$ cat src/rtl/onehot_grant_decoder.sv
// onehot_grant_decoder
// Receiving end of the priority-grant path. Validates one-hot grant vectors, decodes
// them to a binary index and buffers the result in a small FIFO with valid/ready on
// both sides. Illegal codes are flagged per entry and counted in a saturating counter.
module onehot_grant_decoder #(
    parameter int N     = 3,
    parameter int IDXW  = 2,
    parameter int DEPTH = 4,
    parameter int ERRW  = 8
) (
    input  logic            clk,
    input  logic            rst,
    input  logic [N-1:0]    in_grant,
    input  logic            in_valid,
    output logic            in_ready,
    output logic [IDXW-1:0] out_idx,
    output logic [N-1:0]    out_onehot,
    output logic            out_err,
    output logic            out_valid,
    input  logic            out_ready,
    input  logic            err_clr,
    output logic [ERRW-1:0] err_count
);

    localparam int PTRW = $clog2(DEPTH);
    localparam int CNTW = PTRW + 1;

    // Decoded view of the incoming grant
    logic [IDXW-1:0] decIdx;
    logic [N-1:0]    decOnehot;
    logic            decErr;
    logic            anySet;
    logic            multiSet;

    // FIFO storage, one entry per accepted grant
    logic [IDXW-1:0] idxMem [DEPTH];
    logic [N-1:0]    ohMem  [DEPTH];
    logic            errMem [DEPTH];

    // Pointer, occupancy and handshake state
    logic [PTRW-1:0] wrPtr_q, wrPtr_d;
    logic [PTRW-1:0] rdPtr_q, rdPtr_d;
    logic [CNTW-1:0] count_q, count_d;
    logic            ready_q, ready_d;
    logic [ERRW-1:0] errCount_q, errCount_d;

    logic            push;
    logic            pop;

    // in_ready comes from a register so a consumer pop never reaches the producer
    // combinationally; both handshake outputs are forced low while reset is held.
    assign in_ready  = ready_q & ~rst;
    assign out_valid = (count_q != '0) & ~rst;
    assign push      = in_valid & in_ready;
    assign pop       = out_valid & out_ready;

    // The head entry drives the consumer directly from storage
    assign out_idx    = idxMem[rdPtr_q];
    assign out_onehot = ohMem[rdPtr_q];
    assign out_err    = errMem[rdPtr_q];
    assign err_count  = errCount_q;

    // Validate the grant: the highest set bit wins, anything other than exactly one bit is an error
    always_comb begin
        decIdx    = '0;
        anySet    = |in_grant;
        multiSet  = |(in_grant & (in_grant - N'(1)));
        for (int i = 0; i < N; i++) begin
            if (in_grant[i]) begin
                decIdx = IDXW'(i);
            end
        end
        decErr    = ~anySet | multiSet;
        decOnehot = anySet ? (N'(1) << decIdx) : '0;
    end

    // Write the decoded entry into the slot at the write pointer on a push
    always_ff @(posedge clk) begin
        if (push) begin
            idxMem[wrPtr_q] <= decIdx;
            ohMem[wrPtr_q]  <= decOnehot;
            errMem[wrPtr_q] <= decErr;
        end
    end

    // Next-state for pointers and occupancy; power-of-two depth makes pointers wrap naturally
    always_comb begin
        wrPtr_d = wrPtr_q;
        rdPtr_d = rdPtr_q;
        count_d = count_q;
        if (push) begin
            wrPtr_d = wrPtr_q + PTRW'(1);
        end
        if (pop) begin
            rdPtr_d = rdPtr_q + PTRW'(1);
        end
        case ({push, pop})
            2'b10:   count_d = count_q + CNTW'(1);
            2'b01:   count_d = count_q - CNTW'(1);
            default: count_d = count_q;
        endcase
        ready_d = (count_d != CNTW'(DEPTH));
    end

    // Register FIFO bookkeeping; reset empties the FIFO and leaves it ready to accept
    always_ff @(posedge clk) begin
        if (rst) begin
            wrPtr_q <= '0;
            rdPtr_q <= '0;
            count_q <= '0;
            ready_q <= 1'b1;
        end else begin
            wrPtr_q <= wrPtr_d;
            rdPtr_q <= rdPtr_d;
            count_q <= count_d;
            ready_q <= ready_d;
        end
    end

    // Error counter next-state: clear beats a same-cycle increment, increments stop at all-ones
    always_comb begin
        errCount_d = errCount_q;
        if (err_clr) begin
            errCount_d = '0;
        end else if (push && decErr && (errCount_q != {ERRW{1'b1}})) begin
            errCount_d = errCount_q + ERRW'(1);
        end
    end

    // Register the error counter
    always_ff @(posedge clk) begin
        if (rst) begin
            errCount_q <= '0;
        end else begin
            errCount_q <= errCount_d;
        end
    end

endmodule
$ cat config.mk
export PLATFORM = ihp-sg13g2
export DESIGN_NAME = onehot_grant_decoder
export DESIGN_NICKNAME = d
export VERILOG_FILES = /design/src/rtl/onehot_grant_decoder.sv
export SDC_FILE = /design/constraint.sdc
export NUM_CORES = 1
export LEC_CHECK = 0
export CORE_MARGIN = 24
export CORE_UTILIZATION = 32
export CTS_CLUSTER_DIAMETER = 80
export DETAILED_ROUTE_END_ITERATION = 10
export DONT_BUFFER_PORTS = 1
export SYNTH_ARGS = -nofsm -noshare
export SYNTH_HDL_FRONTEND = slang
export SYNTH_SLANG_ARGS = --single-unit
$ cat constraint.sdc
create_clock -name clk -period 1.2 [get_ports clk]
set_clock_uncertainty 0.15 [all_clocks]
set_input_delay 0.18 -clock clk [delete_from_list [all_inputs] [get_ports clk]]
set_output_delay 0.18 -clock clk [all_outputs]
set_load 0.05 [all_outputs]
==> metrics.md <==
| Metric | Value |
|---|---|
| Leading area contributor after synthesis | dfrbpq_1 |
| Max-cap check violation count | 0 |
| Crit-path cells | mux4_1 |
| Worst reg2reg endpoint | errMem[3] |
| Port-buffer cells | 0 |
| Synth cell types | 33 |
| Finished Cell Area | 0.003912 mm2 |
| DR vias | 1289 |
| I/O pin count | 24 |
| Starting Density | 32.86% |
| CTS clk-pin slew, worst paths | 40 ps |
| Worst Setup Slack, final | -14.25 ps |
| CTS Buf Count | 9 |
| Height of the die | 148.9 um |
| CP required | 870 ps |
| Initial antenna violation count | 0 |
| WL Metal4 | 131 um |
| Slew Viols, Final | 0 |
| Row count | 26 |
| Routed Antenna Nets | 0 |
| Max-fanout violation count | 0 |
| Tot Pwr | 2.859 mW |
| R2R Path Start | ready_q |
| DP HPWL | 3967 um |
| Worst Setup Start Kind | flop |
| Critical path depth in cells | 1 |
| Post-synthesis sequential area ratio | 51.17% |
| Final WL | 5563 um |
| Maximum vdd drop | 4.543 mV |
| H-tree depth | 3 |
| Critical path arrival | 880 ps |
| Final Setup Violations | 6 |
| Net count, final | 242 |
| Slowest-stage cell, CP | mux4_1 |
| Setup slack, reg-to-reg | 80 ps |
| Worst-path fanout max | 4 |
| Routed wl Metal3 | 2218 um |
| Wl on Metal2 | 3214 um |
| HP Class | primary input to flop |
| Number of global-route vias before repair | 1349 |
| Setup crit end | out_err |
| Vias per std cell | 5.416 |
| Placed inst area | 0.003560 mm2 |
| Worst path buffer plus inverter count | 0 |
| Outcome | finished, violations left |
| Fmax | 823.6 MHz |
| Top-area cell type share of the netlist area | 51.17% |
| Antenna cells | 0 |
| Area Growth Syn to Fin | 20.18% |
| Area contributors post-synth | dfrbpq_1 51%, mux2_1 6.1%, mux2_2 4.9% |
| Syn Inst Count | 165 |
| Finished Layout Cells | 238 |
| Die area | 0.02216 mm2 |
| Tmin final | 1214 ps |
| Iteration count of the initial detailed-routing pass | 3 |
| Yosys reg bits | 34 |
| Fin Setup TNS | -64.80 ps |
| Hold Slack | 9.681 ps |
| Worst-Skew Late Latency | 230 ps |
| Leakage power | 389.8 nW |
| Post-Syn Area | 0.003255 mm2 |
| PwrDens | 730.9 mW/mm2 |
| Violations in the final reports | setup timing |
| Clk root buf | buf_4 |
| Util after Layout | 39.49% |
| CP top delay family | multiplexers |
| RSZ-0062 raised after global routing | true |
| Largest stage delay, worst path | 400 ps |
| Critical path type | flop to output port |
| Routed len/inst | 23.37 um |
| GR Overflow Total | 0 |
| Starting DRT DRC Count | 119 |
| CTS Sinks | 34 |
| GRT Overall Usage | 3.692% |
| Largest net degree at the start of global routing | 10 |
| Top sig layer | Metal4 |
| Mapped Avg Cell Area | 19.73 um2 |
| Path depth of the worst reg2reg path | 5 |
| Leading cell type in the layout, fill and taps excluded | tiehi |
| Placed cell count | 213 |
| RD Place Congestion | 0.4930 |
| Critical Path Sink Type | output port |
| Core Area | 0.009907 mm2 |
| Tapcell count | 0 |
| Share of cells above drive strength 1 | 14.71% |
| Pre-CTS setup slack | 56.25 ps |
| Worst slew pin tran | 262.7 ps |
| Synth warnings | 1 |
| # DRC | 0 |
| Slew headroom | 89.52% |
| Final Cycle Share | 101.2% |
| Max Root-Sink Buffers | 2 |
| Final Hold Viols | 0 |
| First-pass GRT wire length | 8733 um |
| Commonest non-fill, non-tap cells in the layout | 34 x tiehi, 33 x dfrbpq_1, 16 x inv_1, 16 x buf_1 |
| DIE WIDTH | 148.9 um |
| CTS tree | done |
## Yosys cell counts
library cell and n:
dfrbpq_1 34, mux4_1 4, buf_1 5, tiehi 1
mux2_1 11, nor3_1 11, or3_1 1, buf_16 1
and2_1 7, nor3_2 1, nand3_1 8, or2_2 1
xnor2_1 4, inv_1 10, nor2_1 11, nor4_1 1
nand2_1 4, buf_4 1, buf_2 2, and4_1 3
nand4_1 5, xor2_1 3, a221oi_1 3, nand2b_1 1
nand3b_1 2, a21o_1 1, and3_1 3, o21ai_1 4
buf_8 1, mux2_2 8, a21oi_1 9, nor2b_1 2
or2_1 2
## cell families (layout without fill, tap and decap cells)
group / count (synthesis) / in the layout / share of synthesized area (%)
mux: 23 / 23 / 15.72
simple gates: 63 / 63 / 18.51
buf+inv: 20 / 60 / 5.909
compound gates: 17 / 17 / 5.351
xor+xnor: 7 / 7 / 3.122
flops: 34 / 34 / 51.17
other cells: 1 / 34 / 0.2230
## registers in the layout, indices dropped and copies added, names as in the netlist, named ones only
| signal | flops |
|---|---|
| rdPtr_q | 2 |
| idxMem | 7 |
| errMem | 4 |
| ready_q | 1 |
| count_q | 3 |
| err_count | 8 |
| ohMem | 5 |
| wrPtr_q | 2 |
## per-layer routing
metal	track usage, %	vias up
Metal1	-	723
Metal2	9.739	552
Metal5	0	-
Metal3	5.311	14
Metal4	0.2735	0
## worst min path at each step
stage | start | endpoint | slack, ps | cells past startpoint
floorplan | rst | count_q[2] | 90 | 1
global placement | rst | wrPtr_q[1] | 100 | 1
detailed placement | rst | wrPtr_q[1] | 90 | 1
CTS | out_ready | flop | 2 | 3
global route | out_ready | count_q[1] | 3 | 3
finish | in_grant[2] | ohMem[0][1] | 10 | 2
## layout make-up
type,count,area [um2]
multi-input combinational,110,1412
tie,34,246.8
clock buffer,9,130.6
clock inverter,6,32.66
inverter,10,54.43
sequential,34,1667
fill,632,5995
timing repair buffer,35,368.3
## timing repair
action / 4_1_cts / 5_1_grt
endpoints found under the hold margin: 16 / 3
pin swaps: 0 / 2
setup buffers: 0 / 2
endpoints found under the setup margin: 7 / 21
hold buffers: 6 / 1
resized for setup: 4 / 8
gates cloned: 0 / 0
## power by group
group | internal (mW) | switching [mW]
clock | 0.289 | 0.277
sequential | 1.73 | 0.0727
combinational | 0.243 | 0.241
Power figures use the tool's default switching activity.
